==> src/rtl/arbiter_game_referee_pkg.sv <==
// Shared definitions for the match referee: state encodings, default timing
// constants and the per-cycle round event classifier.
package arbiter_game_referee_pkg;

    localparam logic [2:0] ST_IDLE      = 3'd0;
    localparam logic [2:0] ST_ARM       = 3'd1;
    localparam logic [2:0] ST_PLAY      = 3'd2;
    localparam logic [2:0] ST_PAUSE     = 3'd3;
    localparam logic [2:0] ST_MATCH_END = 3'd4;

    localparam int unsigned DEF_ROUNDS_TO_WIN = 3;
    localparam int unsigned DEF_SCORE_W       = 2;
    localparam int unsigned DEF_PAUSE_CYCLES  = 12_000_000;
    localparam int unsigned DEF_PAUSE_W       = 24;

    typedef struct packed {
        logic hit;
        logic point1;
        logic point2;
        logic foul1;
        logic foul2;
    } round_eval_t;

    // False starts during the countdown outrank grants; a tie is a void round.
    function automatic round_eval_t eval_round(
        input logic cd_active,
        input logic req1,
        input logic req2,
        input logic gnt1,
        input logic gnt2
    );
        round_eval_t r;
        r = '0;
        if (cd_active && (req1 || req2)) begin
            r.hit    = 1'b1;
            r.foul1  = req1;
            r.foul2  = req2;
            r.point1 = req2 && !req1;
            r.point2 = req1 && !req2;
        end else if (!cd_active && (gnt1 || gnt2)) begin
            r.hit    = 1'b1;
            r.point1 = gnt1 && !gnt2;
            r.point2 = gnt2 && !gnt1;
        end
        return r;
    endfunction

endpackage

==> src/rtl/referee_pause_timer.sv <==
// Loadable down-counter timing the pause between rounds.
module referee_pause_timer
    import arbiter_game_referee_pkg::*;
#(
    parameter int unsigned PAUSE_CYCLES = DEF_PAUSE_CYCLES,
    parameter int unsigned PAUSE_W      = DEF_PAUSE_W
) (
    input  logic clk,
    input  logic rst_in_n,
    input  logic load,
    input  logic en,
    output logic done
);

    logic [PAUSE_W-1:0] count_q;

    always_ff @(posedge clk) begin
        if (!rst_in_n) begin
            count_q <= '0;
        end else if (load) begin
            count_q <= PAUSE_W'(PAUSE_CYCLES);
        end else if (en && (count_q != '0)) begin
            count_q <= count_q - PAUSE_W'(1);
        end
    end

    assign done = en && (count_q == PAUSE_W'(1));

endmodule

==> src/rtl/arbiter_game_referee.sv <==
// Match-level referee: sequences game FSM rounds, scores them, flags false
// starts and declares the first player to ROUNDS_TO_WIN the match winner.
module arbiter_game_referee
    import arbiter_game_referee_pkg::*;
#(
    parameter int unsigned ROUNDS_TO_WIN = DEF_ROUNDS_TO_WIN,
    parameter int unsigned SCORE_W       = DEF_SCORE_W,
    parameter int unsigned PAUSE_CYCLES  = DEF_PAUSE_CYCLES,
    parameter int unsigned PAUSE_W       = DEF_PAUSE_W
) (
    input  logic               clk,
    input  logic               rst_in_n,
    input  logic               start_in,
    input  logic               req1,
    input  logic               req2,
    input  logic               cd_active_in,
    input  logic               gnt1_in,
    input  logic               gnt2_in,
    output logic               game_rst_n_out,
    output logic [SCORE_W-1:0] score1_out,
    output logic [SCORE_W-1:0] score2_out,
    output logic               foul1_out,
    output logic               foul2_out,
    output logic               match_win1_out,
    output logic               match_win2_out,
    output logic               busy_out
);

    localparam logic [SCORE_W-1:0] WIN_SCORE = SCORE_W'(ROUNDS_TO_WIN);

    logic [2:0]         state_q;
    logic [2:0]         state_nxt;
    logic [SCORE_W-1:0] score1_nxt;
    logic [SCORE_W-1:0] score2_nxt;
    logic               foul1_nxt;
    logic               foul2_nxt;
    logic               win1_nxt;
    logic               win2_nxt;
    logic               busy_nxt;
    logic               game_rst_n_nxt;
    logic               pause_load_c;
    logic               pause_en_c;
    logic               pause_done_c;
    round_eval_t        ev_c;

    function automatic logic [SCORE_W-1:0] sat_inc(input logic [SCORE_W-1:0] s);
        return (s >= WIN_SCORE) ? WIN_SCORE : s + SCORE_W'(1);
    endfunction

    assign pause_en_c = (state_q == ST_PAUSE);

    referee_pause_timer #(
        .PAUSE_CYCLES (PAUSE_CYCLES),
        .PAUSE_W      (PAUSE_W)
    ) u_pause_timer (
        .clk      (clk),
        .rst_in_n (rst_in_n),
        .load     (pause_load_c),
        .en       (pause_en_c),
        .done     (pause_done_c)
    );

    // State and output registers.
    always_ff @(posedge clk) begin
        if (!rst_in_n) begin
            state_q        <= ST_IDLE;
            score1_out     <= '0;
            score2_out     <= '0;
            foul1_out      <= 1'b0;
            foul2_out      <= 1'b0;
            match_win1_out <= 1'b0;
            match_win2_out <= 1'b0;
            busy_out       <= 1'b0;
            game_rst_n_out <= 1'b0;
        end else begin
            state_q        <= state_nxt;
            score1_out     <= score1_nxt;
            score2_out     <= score2_nxt;
            foul1_out      <= foul1_nxt;
            foul2_out      <= foul2_nxt;
            match_win1_out <= win1_nxt;
            match_win2_out <= win2_nxt;
            busy_out       <= busy_nxt;
            game_rst_n_out <= game_rst_n_nxt;
        end
    end

    // Next-state and next-output logic.
    always_comb begin
        state_nxt    = state_q;
        score1_nxt   = score1_out;
        score2_nxt   = score2_out;
        foul1_nxt    = foul1_out;
        foul2_nxt    = foul2_out;
        win1_nxt     = match_win1_out;
        win2_nxt     = match_win2_out;
        pause_load_c = 1'b0;
        ev_c         = eval_round(cd_active_in, req1, req2, gnt1_in, gnt2_in);

        case (state_q)
            ST_IDLE, ST_MATCH_END: begin
                if (start_in) begin
                    state_nxt  = ST_ARM;
                    score1_nxt = '0;
                    score2_nxt = '0;
                    foul1_nxt  = 1'b0;
                    foul2_nxt  = 1'b0;
                    win1_nxt   = 1'b0;
                    win2_nxt   = 1'b0;
                end
            end
            ST_ARM: begin
                state_nxt = ST_PLAY;
                foul1_nxt = 1'b0;
                foul2_nxt = 1'b0;
            end
            ST_PLAY: begin
                if (ev_c.hit) begin
                    foul1_nxt = ev_c.foul1;
                    foul2_nxt = ev_c.foul2;
                    if (ev_c.point1) begin
                        score1_nxt = sat_inc(score1_out);
                    end
                    if (ev_c.point2) begin
                        score2_nxt = sat_inc(score2_out);
                    end
                    if (score1_nxt == WIN_SCORE) begin
                        state_nxt = ST_MATCH_END;
                        win1_nxt  = 1'b1;
                    end else if (score2_nxt == WIN_SCORE) begin
                        state_nxt = ST_MATCH_END;
                        win2_nxt  = 1'b1;
                    end else begin
                        state_nxt    = ST_PAUSE;
                        pause_load_c = 1'b1;
                    end
                end
            end
            ST_PAUSE: begin
                if (pause_done_c) begin
                    state_nxt = ST_ARM;
                end
            end
            default: begin
                state_nxt = ST_IDLE;
            end
        endcase

        busy_nxt       = (state_nxt != ST_IDLE) && (state_nxt != ST_MATCH_END);
        game_rst_n_nxt = (state_nxt == ST_PLAY);
    end

endmodule

==> config.mk <==
export PLATFORM = asap7
export DESIGN_NAME = arbiter_game_referee
export DESIGN_NICKNAME = d
export VERILOG_FILES = /design/src/rtl/arbiter_game_referee_pkg.sv /design/src/rtl/referee_pause_timer.sv /design/src/rtl/arbiter_game_referee.sv
export SDC_FILE = /design/constraint.sdc
export NUM_CORES = 1
export LEC_CHECK = 0
export ABC_AREA = 1
export BUFFER_PORTS_ARGS = -buffer_cell BUFx2_ASAP7_75t_R
export CAP_MARGIN = 20
export CORE_ASPECT_RATIO = 0.6
export CORE_MARGIN = 1
export CORE_UTILIZATION = 54
export CORNER = TC
export DETAILED_ROUTE_END_ITERATION = 12
export PLACE_DENSITY = 0.82
export SYNTH_ARGS = -nofsm -noshare
export SYNTH_HDL_FRONTEND = slang
export SYNTH_SLANG_ARGS = --single-unit
==> constraint.sdc <==
# times in ps, capacitances in fF
create_clock -name clk -period 290 [get_ports clk]
set_clock_uncertainty 5 [all_clocks]
set_input_delay 58 -clock clk [delete_from_list [all_inputs] [get_ports clk]]
set_output_delay 58 -clock clk [all_outputs]
set_load 2 [all_outputs]
# ---- Word-level counts from Yosys, hierarchy flattened
# Index checks and enable logic that the tools add are counted.
dict set report op_classes {
  muxes 40
  bitwise 1
  n_reduce_logical 28
  magnitude_cmp 2
  n_eq_ne 14
  addsub 3
}
# op n
set op_table {}
lappend op_table {{$mux W24} 2}
lappend op_table {{$eq A24 B1 Y1 const B} 1}
lappend op_table {{$mux W2} 12}
lappend op_table {{$reduce_bool A24 Y1} 1}
lappend op_table {{$sub A24 B1 Y24 const B} 1}
lappend op_table {{$mux W3} 7}
lappend op_table {{$mux W1} 12}
lappend op_table {{$pmux W3 S4} 1}
lappend op_table {{$ne A2 B2 Y1 const B} 5}
lappend op_table {{$eq A3 B2 Y1 const B} 3}
lappend op_table {{$logic_and A1 B1 Y1} 9}
lappend op_table {{$pmux W2 S2} 2}
lappend op_table {{$pmux W1 S3} 2}
lappend op_table {{$reduce_and A3 Y1} 2}
lappend op_table {{$reduce_bool A3 Y1} 2}
lappend op_table {{$logic_not A1 Y1} 5}
lappend op_table {{$reduce_and A5 Y1} 1}
lappend op_table {{$add A2 B1 Y2 const B} 2}
lappend op_table {{$eq A2 B2 Y1 const B} 2}
lappend op_table {{$ge A2 B2 Y1 const B} 2}
lappend op_table {{$pmux W1 S2} 2}
lappend op_table {{$reduce_and A4 Y1} 1}
lappend op_table {{$reduce_bool A2 Y1} 2}
lappend op_table {{$reduce_or A2 Y1} 2}
lappend op_table {{other kinds (6)} 7}
dict set report totals {
  register_bits 37
  word_cells 99
  output_inout_bits 10
}

# ---- Longest topological paths before layout
# Gate-level depths: netlist (run 1).
dict set report depth {
  depth_word 14
  ltp_mapped 10
  depth_no_buf 9
}

# ---- Cells and area by module
# From an unflattened synthesis (run 1), not the netlist that was laid out.
dict set report unflattened {
  cells_unflattened 319
  hier_area_um2 37.908
}
# mod area_each_um2 n_inst seq_area_each_um2 cells_each
set modules_own_cells {}
lappend modules_own_cells {referee_pause_timer 25.894 1 6.998 212}
lappend modules_own_cells {arbiter_game_referee 12.014 1 3.791 107}

# ---- Worst setup path after synthesis (run 1)
# No wires, ideal clock.
dict set report synth_timing {
  path_type {register to register}
  start {reg u_pause_timer.count_q[1]}
  end {reg u_pause_timer.count_q[1]}
  t_required_ps 264.6
  setup_ps 20.4
  stages_incl_launch_ff 10
  t_arrival_ps 259.8
  path_buffers 1
  synth_period_minus_slack_ps 285.2
  slack_ps 4.8
  path_cell_list {DFFHQNx1 -> NAND2x2 -> NOR2x2 -> NAND2x2 -> NOR2x2 -> AOI21x1 -> BUFx6f -> NAND2x1 -> XNOR2x1 -> NOR2x1}
}
dict set report synth_via {
  elab_chain_cells 2
  elab_cells_between_ends 3
}
# element line_no
set synth_lines {}
lappend synth_lines {{start: declaration} referee_pause_timer.sv:15} ;# logic [PAUSE_W-1:0] count_q;
lappend synth_lines {{start signal: assignment} referee_pause_timer.sv:21} ;# count_q <= PAUSE_W'(PAUSE_CYCLES);
lappend synth_lines {{start signal: assignment} referee_pause_timer.sv:23} ;# count_q <= count_q - PAUSE_W'(1);
lappend synth_lines {{branches (longest 2 deep; another with $sub A24 B1 Y24)} --}
# Parallel ways; which one is timed is not known.
# A chain may end at the register's enable or synchronous reset.

# ---- Final worst setup path (run 1)
dict set report layout_timing {
  start {reg u_pause_timer.count_q[0]}
  end {reg u_pause_timer.count_q[19]}
}
# Same word-level chain as after synthesis.

==> summary.txt, run 1 <==
Outcome
  – Outcome: completed

Clock tree
  – Clk buf depth: 2
  – CTS tree: done
  – CTS root buffer: BUFx2
  – Number of clock sinks: 37
  – Later-pin clock latency in the skew report: 53 ps
  – Reg clk slew, reported paths: 34 ps
  – PostCTS Resize Cnt: 0
  – Hold Buf Count CTS: 0
  – Number of H-tree levels: 2
  – Num CTS Buffers: 5

Detailed routing
  – Via count: 2325
  – Wire length on M2: 250 microns
  – DR pass1 iterations: 3
  – WL M4: 48 microns
  – Top layer in use: M5
  – DRC Markers: 0
  – DR WL/cell: 1.46 microns
  – Vias/cell: 6.23
  – Wire length on M3: 228 microns
  – Final ANT Viol Nets: 0
  – 1st-iter DRT viols: 37
  – Wirelength, routed: 545 microns

Run
  – Max Cap Violations: 0

Worst setup path
  – CP Data Arrival Time: 315 ps
  – Maximum fanout along the worst path: 5
  – WS Path Type: reg -> reg
  – Flop-to-flop setup slack: 10 ps
  – Critical R2R Launch: u_pause_timer.count_q[0]
  – R2R cell count: 9
  – Worst path required time: 325 ps
  – CP Launch Type: flip-flop
  – CP Capture Point: u_pause_timer.count_q[19]
  – Crit end category: flip-flop
  – Critical path origin: u_pause_timer.count_q[0]
  – Critical R2R Capture: u_pause_timer.count_q[19]

Layout
  – Final Core Density: 0.641
  – Antenna diodes: 0
  – Fillers: 302
  – Design Area, Final: 38.5 sq um
  – Fin nets: 336
  – Ratio of cells with drive above 1 in the final layout: 0.283
  – Synth-to-layout area growth: 15.0%

Timing
  – RSZ-0062 raised after global routing: no
  – Min Tclk post-route: 280 ps
  – Peak Freq: 3570 MHz
  – Max Transition Viols Final: 0
  – WHS: 21.5 ps
  – Setup violations, final: 0
  – Fin. Hold Viols: 0
  – Worst-Margin Slew: 71.6 ps
  – Fin Setup TNS: 0 ps
  – Post-route setup slack: 9.95 ps
  – Max-slew headroom: 0.776
  – Tcrit/Tclk final: 0.966

Power and ir drop
  – Comb power frac: 0.459
  – Psw: 196 uW
  – Pwr/cell area: 12800 nW/um^2
  – Switching part of the total power: 0.399
  – Internal cell power: 296 uW
  – Part of the power in the clock network: 0.160
  – Worst VDD drop: 6.10 mV
  – Static leakage: 37.4 nW
  – Part of the power in registers: 0.382

Synth
  – Synth warn: 1
  – Top_reg_cell synth: DFFHQNx1
  – #FFs+latches synth: 37
  – Syn Inst Count: 279
  – Synthesized cell area: 33.4 sq um
  – Async S/R FF share, synth: 0
  – Commonest cells post-synth: INVx1, AOI21x1, DFFHQNx1
  – Synthesized Nets: 287
  – Register area share after synthesis: 0.323
  – Cell taking the most area after synthesis: DFFHQNx1
  – Yosys cell types: 29
  – Post-synth top area share: 0.323
  – Synth area leaders: DFFHQNx1, AOI21x1, NAND2x1, INVx1, NOR2x1
  – Most instantiated library cell after synthesis: INVx1
  – Avg Synthesized Cell Area: 0.120 sq um

Place
  – Pre-CTS WS: -0.456 ps
  – GPL Wtd Cong: 0.532
  – DP HPWL: 434 microns
  – Placed cell area: 37.0 sq um
  – # port buffers: 17

Floorplan
  – Core region area: 60.0 sq um
  – Die Wd: 12.2 microns
  – Die height: 8.10 microns
  – Die area: 98.4 sq um
  – Row count: 22
  – Starting Density: 0.557
  – Ports: 18

Worst hold path
  – HP Class: in -> reg

GRT
  – Vias in the first global route: 2094
  – Largest net degree at the start of global routing: 15
  – Grt ovf: 0
  – Tot GR Track Use: 0.0714
  – First-pass GRT wire length: 916 microns
worst max-delay path: stages, from the launching register on:
cell	delay (ps)
DFFHQNx1	70
NAND2x2	25
NOR2x2	18
BUFx3	27
NAND2x1	18
NOR2x1	26
AND2x2	32
NAND2x1	19
NAND2x1	13
AOI21x1	12
layout by cell type (no fill, tap or decap):
cell | Yosys | routed
AND2x2 | 12 | 12
AND2x4 | 1 | 1
AND3x1 | 8 | 8
AND4x1 | 2 | 2
AND4x2 | 1 | 1
AO21x1 | 11 | 11
AOI21x1 | 39 | 39
AOI22x1 | 2 | 2
BUFx2 | 3 | 23
BUFx3 | 1 | 31
BUFx4f | 0 | 1
BUFx6f | 2 | 2
DFFHQNx1 | 37 | 37
INVx1 | 47 | 47
INVx2 | 4 | 4
INVx3 | 0 | 1
NAND2x1 | 36 | 36
NAND2x2 | 5 | 5
NAND3x1 | 5 | 5
NOR2x1 | 23 | 23
NOR2x2 | 3 | 3
NOR3x1 | 2 | 2
NOR3x2 | 1 | 1
OA21x2 | 5 | 5
OAI21x1 | 11 | 11
OR2x2 | 1 | 1
OR2x4 | 1 | 1
OR3x1 | 11 | 11
XNOR2x1 | 2 | 2
XOR2x2 | 1 | 1
final cells by class:
cell class | instances | area, sq um | area share
multi-input combinational | 183 | 19.2 | 0.500
sequential | 37 | 10.8 | 0.281
timing repair buffer | 50 | 4.24 | 0.110
inverter | 51 | 2.29 | 0.0595
tap | 44 | 1.28 | 0.0334
clock buffer | 7 | 0.554 | 0.0144
clock inverter | 1 | 0.0729 | 0.00190
power by group through the flow:
stage                     Clock, mW  Sequential [mW]  Combinational, mW
after global placement            0            0.195              0.216
after CTS                    0.0803            0.188              0.219
after detailed placement          0            0.195              0.218
after floorplan                   0            0.193              0.185
final                        0.0788            0.188              0.226
after global routing         0.0842            0.189              0.236
metrics by stage:
stage | std cells | power [mW]
after CTS | 364 | 0.487
after detailed placement | 356 | 0.413
after floorplan | 279 | 0.378
final | 373 | 0.493
after global routing | 373 | 0.509
after global placement | 356 | 0.410
worst min-delay path by stage:
stage                     slack, ps            from  depth (start not counted)             end
after detailed placement         49  match_win1_out                          1  match_win1_out
after global placement           49  match_win2_out                          1  match_win2_out
after floorplan                  47  match_win2_out                          1  match_win2_out
after global routing             19        rst_in_n                          2       foul1_out
final                            22        rst_in_n                          2   score2_out[0]
after CTS                        20        rst_in_n                          2   score2_out[0]
flip-flops by register name (all words and copies together), names as in the netlist:
signal and flops:
match_win2_out 1, busy_out 1, game_rst_n_out 1, foul2_out 1
match_win1_out 1, score2_out 2, score1_out 2, state_q 3
foul1_out 1, u_pause_timer.count_q 24
kinds of logic (layout without fill, tap and decap cells):
kind of cell	Yosys count	after routing	synth area share
AOI/OAI and AO/OA	68	68	0.227
xor gates and xnor gates	3	3	0.0153
buffers and inverters	59	109	0.102
DFF	37	37	0.323
and+or+nand+nor	112	112	0.333
per-layer routing:
metal / GRT usage / up-vias
M1: - / 974
M2: 0.194 / 1212
M3: 0.113 / 117
M4: 0.0209 / 22
M5: 0.0239 / 0
M6: 0 / 0
M7: 0 / -
what timing repair did:
| item | CTS | global route |
|---|---|---|
| setup endpoints to repair | 0 | 6 |
| hold endpoints to repair | 0 | 0 |
| setup buffers | 0 | 9 |
No activity file was read; power rests on OpenSTA's default activity.
==> inputs of run 2 (changes only) <==
--- a/config.mk
+++ b/config.mk
@@ -6,14 +6,14 @@
 export NUM_CORES = 1
 export LEC_CHECK = 0
 export ABC_AREA = 1
-export BUFFER_PORTS_ARGS = -buffer_cell BUFx2_ASAP7_75t_R
 export CAP_MARGIN = 20
 export CORE_ASPECT_RATIO = 0.6
 export CORE_MARGIN = 1
-export CORE_UTILIZATION = 54
+export CORE_UTILIZATION = 57
 export CORNER = TC
 export DETAILED_ROUTE_END_ITERATION = 12
-export PLACE_DENSITY = 0.82
+export DONT_BUFFER_PORTS = 1
+export PLACE_DENSITY = 0.83
 export SYNTH_ARGS = -nofsm -noshare
 export SYNTH_HDL_FRONTEND = slang
 export SYNTH_SLANG_ARGS = --single-unit
==> run 2 against run 1 <==
Against the previous run:
- via count barely moved
- highest routed layer unchanged
- worst setup slack got worse by 3.2 ps
- design area fell by 2.8%
- sequential power barely moved
- critical path depth did not move
- first-iteration DRC count fell by 30%
- sequential cell count did not move
- utilization rose by 2.9 points
==> summary.txt, run 2 (synthesis gave the netlist of run 1 again) <==
Outcome
  – Outcome: completed

Place
  – # port buffers: 0
  – Placed cell area: 35.3 sq um
  – Dpl cells: 331
  – DP HPWL: 436 microns
  – GPL Wtd Cong: 0.522

Timing
  – WHS: 17.3 ps
  – Fin Setup TNS: 0 ps
  – Peak Freq: 3530 MHz
  – Worst-Margin Slew: 104 ps
  – Fin. Hold Viols: 0
  – Min Tclk post-route: 283 ps
  – Max-slew headroom: 0.674
  – Tcrit/Tclk final: 0.977
  – Setup violations, final: 0
  – Max Transition Viols Final: 0

Detailed routing
  – Via count: 2324
  – DRC Markers: 0
  – Final ANT Viol Nets: 0
  – Vias/cell: 6.55
  – DR pass1 iterations: 3
  – 1st-iter DRT viols: 26
  – Wirelength, routed: 573 microns
  – DR WL/cell: 1.61 microns

Layout
  – Synth-to-layout area growth: 11.8%
  – Max FFs per register: 24
  – Biggest register: u_pause_timer.count_q
  – Ratio of cells with drive above 1 in the final layout: 0.249
  – Fin nets: 320
  – Commonest non-fill, non-tap cell in the layout: INVx1
  – Top flop regs: u_pause_timer.count_q (24), state_q (3)
  – Most frequent cells in the layout: INVx1, AOI21x1, DFFHQNx1, NAND2x1, BUFx3
  – Design Area, Final: 37.4 sq um
  – Final Core Density: 0.671
  – Antenna diodes: 0
  – Post-route insts no fill: 355

Power and ir drop
  – Pwr/cell area: 13300 nW/um^2
  – Worst VDD drop: 6.05 mV
  – Static leakage: 36.3 nW

Worst setup path
  – CP max stage delay: 62 ps
  – Maximum fanout along the worst path: 4
  – Critical path's top delay family: simple AND/OR/NAND/NOR gates
  – Crit end category: flip-flop
  – Buf/Inv on CP: 2
  – CP Data Arrival Time: 317 ps
  – Critical Path, Cell by Cell: NAND2x1 > NOR2x1 > NAND2x1 > NOR2x2 > AOI21x1 > BUFx3 > BUFx3 > OR2x4 > AOI21x1
  – CP Launch Type: flip-flop
  – WS Path Type: reg -> reg
  – CP max stage cell: DFFHQNx1
  – Worst path required time: 324 ps

Clock tree
  – Num CTS Buffers: 5
  – Later-pin clock latency in the skew report: 54 ps
  – Number of clock sinks: 37
  – Clk buf depth: 2
  – CTS root buffer: BUFx2
  – Reg clk slew, reported paths: 36 ps
  – CTS tree: done
  – Number of H-tree levels: 2

Floorplan
  – Die Wd: 11.9 microns
  – Core region area: 55.7 sq um
  – Ports: 18
  – Die area: 94.3 sq um
  – Die height: 7.93 microns
  – Starting Density: 0.600
  – Row count: 21

GRT
  – Tot GR Track Use: 0.0765
  – Grt ovf: 0
  – Largest net degree at the start of global routing: 15
  – Vias in the first global route: 2062
  – First-pass GRT wire length: 912 microns

Run
  – Max Cap Violations: 0

Worst hold path
  – HP Class: in -> reg
run 2: per-stage QoR:
| step | worst slack (ps) | total power, mW |
|---|---|---|
| 2_1_floorplan | 4.79 | 0.378 |
| 3_3_place_gp | 7.79 | 0.403 |
| 3_5_place_dp | 3.80 | 0.405 |
| 4_1_cts | -0.674 | 0.480 |
| 5_1_grt | -3.67 | 0.511 |
| 6_report | 6.78 | 0.495 |
run 2: worst paths after layout:
| check | start | to | slack [ps] | cells past startpoint |
|---|---|---|---|---|
| max | u_pause_timer.count_q[9] | u_pause_timer.count_q[3] | 7 | 9 |
| min reg2reg | match_win1_out | match_win1_out | 48 | 1 |
| min | rst_in_n | score2_out[0] | 17 | 2 |
| max reg2reg | u_pause_timer.count_q[9] | u_pause_timer.count_q[3] | 7 | 9 |
run 2: report_power, final:
group          total, mW  switching, mW  internal, mW
Clock             0.0798         0.0512        0.0285
Sequential         0.188         0.0135         0.175
Combinational      0.227          0.134        0.0933
Total              0.495          0.198         0.297
run 2: repair_timing:
item	4_1_cts	5_1_grt
hold buffers	1	0
hold endpoints to repair	5	0
pin swaps	0	7
resized for setup	1	1
setup buffers	0	15
endpoints found under the setup margin	1	12
run 2: per-layer routing:
layer  share of wire  GRT usage  vias to the layer above  wire length (microns)
M6                 0          0                        0                      0
M5             0.028     0.0227                        0                     16
M4              0.11     0.0274                       20                     64
M2              0.45      0.204                     1226                    255
M7                 0          0                        -                      0
M3              0.42      0.122                      136                    238
M1                 -          -                      942                      -
run 2: cell type report:
class	instances	area, sq um
Timing Repair Buffer	34	3.13
Fill cell	271	18.4
Inverter	51	2.30
Clock inverter	1	0.0729
Multi-Input combinational cell	183	19.3
Sequential cell	37	10.8
Tap cell	42	1.22
Clock buffer	7	0.554
==> inputs of run 3 (changes only) <==
--- a/config.mk
+++ b/config.mk
@@ -11,6 +11,7 @@
 export CORE_MARGIN = 1
 export CORE_UTILIZATION = 57
 export CORNER = TC
+export CTS_BUF_LIST = BUFx16f_ASAP7_75t_R
 export DETAILED_ROUTE_END_ITERATION = 12
 export DONT_BUFFER_PORTS = 1
 export PLACE_DENSITY = 0.83
==> run 3 against run 2 <==
Against the previous run:
- register-to-register slack is essentially flat
- count of clock-buffer cells in the layout shrank 2
- wire length shrank 1.0%
- critical path type unchanged
- clock power grew 130%
- maximum frequency grew 0.43%
- final cell count shrank 2.8%
- die area is the same
==> summary.txt, run 3 (synthesis gave the netlist of run 1 again) <==
Outcome
  – Outcome: completed

Worst setup path
  – WS Path Type: reg -> reg
  – CP Data Arrival Time: 310 ps
  – Maximum fanout along the worst path: 6
  – Flop-to-flop setup slack: 8 ps
  – R2R cell count: 10
  – Critical R2R Capture: u_pause_timer.count_q[23]
  – CP Launch Type: flip-flop
  – Crit end category: flip-flop
  – Critical R2R Launch: u_pause_timer.count_q[3]
  – Worst path required time: 318 ps

Timing
  – Fin Setup TNS: 0 ps
  – Tcrit/Tclk final: 0.972
  – Peak Freq: 3550 MHz
  – Fin. Hold Viols: 0
  – Max Transition Viols Final: 0
  – Setup violations, final: 0
  – WHS: 13.2 ps
  – Min Tclk post-route: 282 ps
  – Max-slew headroom: 0.669
  – Worst-Margin Slew: 106 ps

Detailed routing
  – DR WL/cell: 1.64 microns
  – Vias/cell: 6.63
  – DR pass1 iterations: 2
  – 1st-iter DRT viols: 55
  – Final ANT Viol Nets: 0
  – DRC Markers: 0
  – Wirelength, routed: 567 microns
  – Via count: 2286

GRT
  – Grt ovf: 0
  – First-pass GRT wire length: 935 microns
  – Vias in the first global route: 2071
  – Tot GR Track Use: 0.0785
  – Largest net degree at the start of global routing: 15

Power and ir drop
  – Worst VDD drop: 7.84 mV
  – Part of the power in registers: 0.318
  – Static leakage: 36.4 nW
  – Internal cell power: 392 uW
  – Part of the power in the clock network: 0.308
  – Power consumption: 603 uW
  – Psw: 211 uW
  – Comb power frac: 0.374
  – Pwr/cell area: 16000 nW/um^2
  – Switching part of the total power: 0.350

Clock tree
  – Number of clock sinks: 37
  – CTS tree: done
  – Later-pin clock latency in the skew report: 41 ps
  – Clk buf depth: 2
  – Num CTS Buffers: 5
  – Reg clk slew, reported paths: 10 ps
  – Number of H-tree levels: 2
  – CTS root buffer: BUFx16f

Floorplan
  – Ports: 18
  – Die Wd: 11.9 microns
  – Starting Density: 0.600
  – Core region area: 55.7 sq um
  – Die height: 7.93 microns
  – Row count: 21
  – Die area: 94.3 sq um

Worst hold path
  – Worst hold stages: 1
  – Hold endpoint: score2_out[0]
  – HP Class: in -> reg
  – HP Start: rst_in_n

Run
  – Max Cap Violations: 0

Place
  – Placed cell area: 35.3 sq um
  – # port buffers: 0
  – DP HPWL: 436 microns
  – GPL Wtd Cong: 0.522

Layout
  – Commonest non-fill, non-tap cell in the layout: INVx1
  – Biggest register: u_pause_timer.count_q
  – Antenna diodes: 0
  – Max FFs per register: 24
  – Top flop regs: u_pause_timer.count_q (24), state_q (3)
  – Final Core Density: 0.675
  – Most frequent cells in the layout: INVx1, AOI21x1, DFFHQNx1, NAND2x1, NOR2x1
  – Synth-to-layout area growth: 12.5%
  – Ratio of cells with drive above 1 in the final layout: 0.218
  – Design Area, Final: 37.6 sq um
  – Fin nets: 310
  – Fillers: 267
==> run 3: cell types whose count changed in the layout (fill, tap and decap cells not counted) <==
cell,previous run,this run
NAND2x2,6,5
INVx2,3,4
BUFx16f,0,5
BUFx4f,1,0
NAND2x1,35,36
BUFx3,30,21
BUFx2,7,0
INVx1,47,48
==> run 3: critical path: stages, from the launching register on <==
cell and delay, ps:
DFFHQNx1 62, NAND2x1 30, NOR2x2 19, NAND2x2 16
NOR2x2 16, AOI21x1 31, BUFx6f 30, BUFx3 22
NAND2x1 14, OAI21x1 16, AOI21x1 10
==> run 3: area by class of cell <==
type                            instances  area [sq um]  area share
Multi-Input combinational cell        183          19.2       0.511
Clock inverter                          3         0.175     0.00465
Timing Repair Buffer                   24          2.27      0.0605
Tap cell                               42          1.22      0.0326
Inverter                               51          2.30      0.0613
Clock buffer                            5          1.60      0.0427
Sequential cell                        37          10.8       0.287
==> run 3: stage by stage <==
step                      setup slack (ps)  cells
final                                 7.99    345
after CTS                            0.309    339
after detailed placement              3.80    331
after global routing                 -1.86    345
after floorplan                       4.79    279
after global placement                7.79    331
==> run 3: metal layers <==
| metal | wire length (microns) | part of all wire | global-route usage |
|---|---|---|---|
| M6 | 0 | 0 | 0 |
| M7 | 0 | 0 | 0 |
| M5 | 15 | 0.026 | 0.0194 |
| M2 | 253 | 0.45 | 0.206 |
| M3 | 237 | 0.42 | 0.130 |
| M4 | 60 | 0.11 | 0.0291 |
==> run 3: worst max path at each step <==
stage | startpoint | slack (ps) | cells past startpoint | end
2_1_floorplan | u_pause_timer.count_q[1] | 5 | 9 | u_pause_timer.count_q[1]
3_3_place_gp | u_pause_timer.count_q[3] | 8 | 8 | u_pause_timer.count_q[9]
3_5_place_dp | u_pause_timer.count_q[10] | 4 | 8 | u_pause_timer.count_q[9]
4_1_cts | u_pause_timer.count_q[10] | 0.3 | 10 | u_pause_timer.count_q[23]
5_1_grt | u_pause_timer.count_q[3] | -2 | 8 | u_pause_timer.count_q[9]
6_report | u_pause_timer.count_q[3] | 8 | 10 | u_pause_timer.count_q[23]
==> run 3: what timing repair did <==
item | CTS | global route
endpoints found under the setup margin | 1 | 8
setup buffers | 0 | 6
resized for setup | 1 | 0
pin swaps | 0 | 4
hold buffers | 0 | 0
==> run 3: power groups by stage <==
stage / registers [mW] / logic [mW] / clock network [mW]
after floorplan: 0.193 / 0.185 / 0
after global placement: 0.195 / 0.208 / 0
after detailed placement: 0.195 / 0.210 / 0
after CTS: 0.192 / 0.212 / 0.186
after global routing: 0.193 / 0.235 / 0.191
final: 0.192 / 0.225 / 0.186
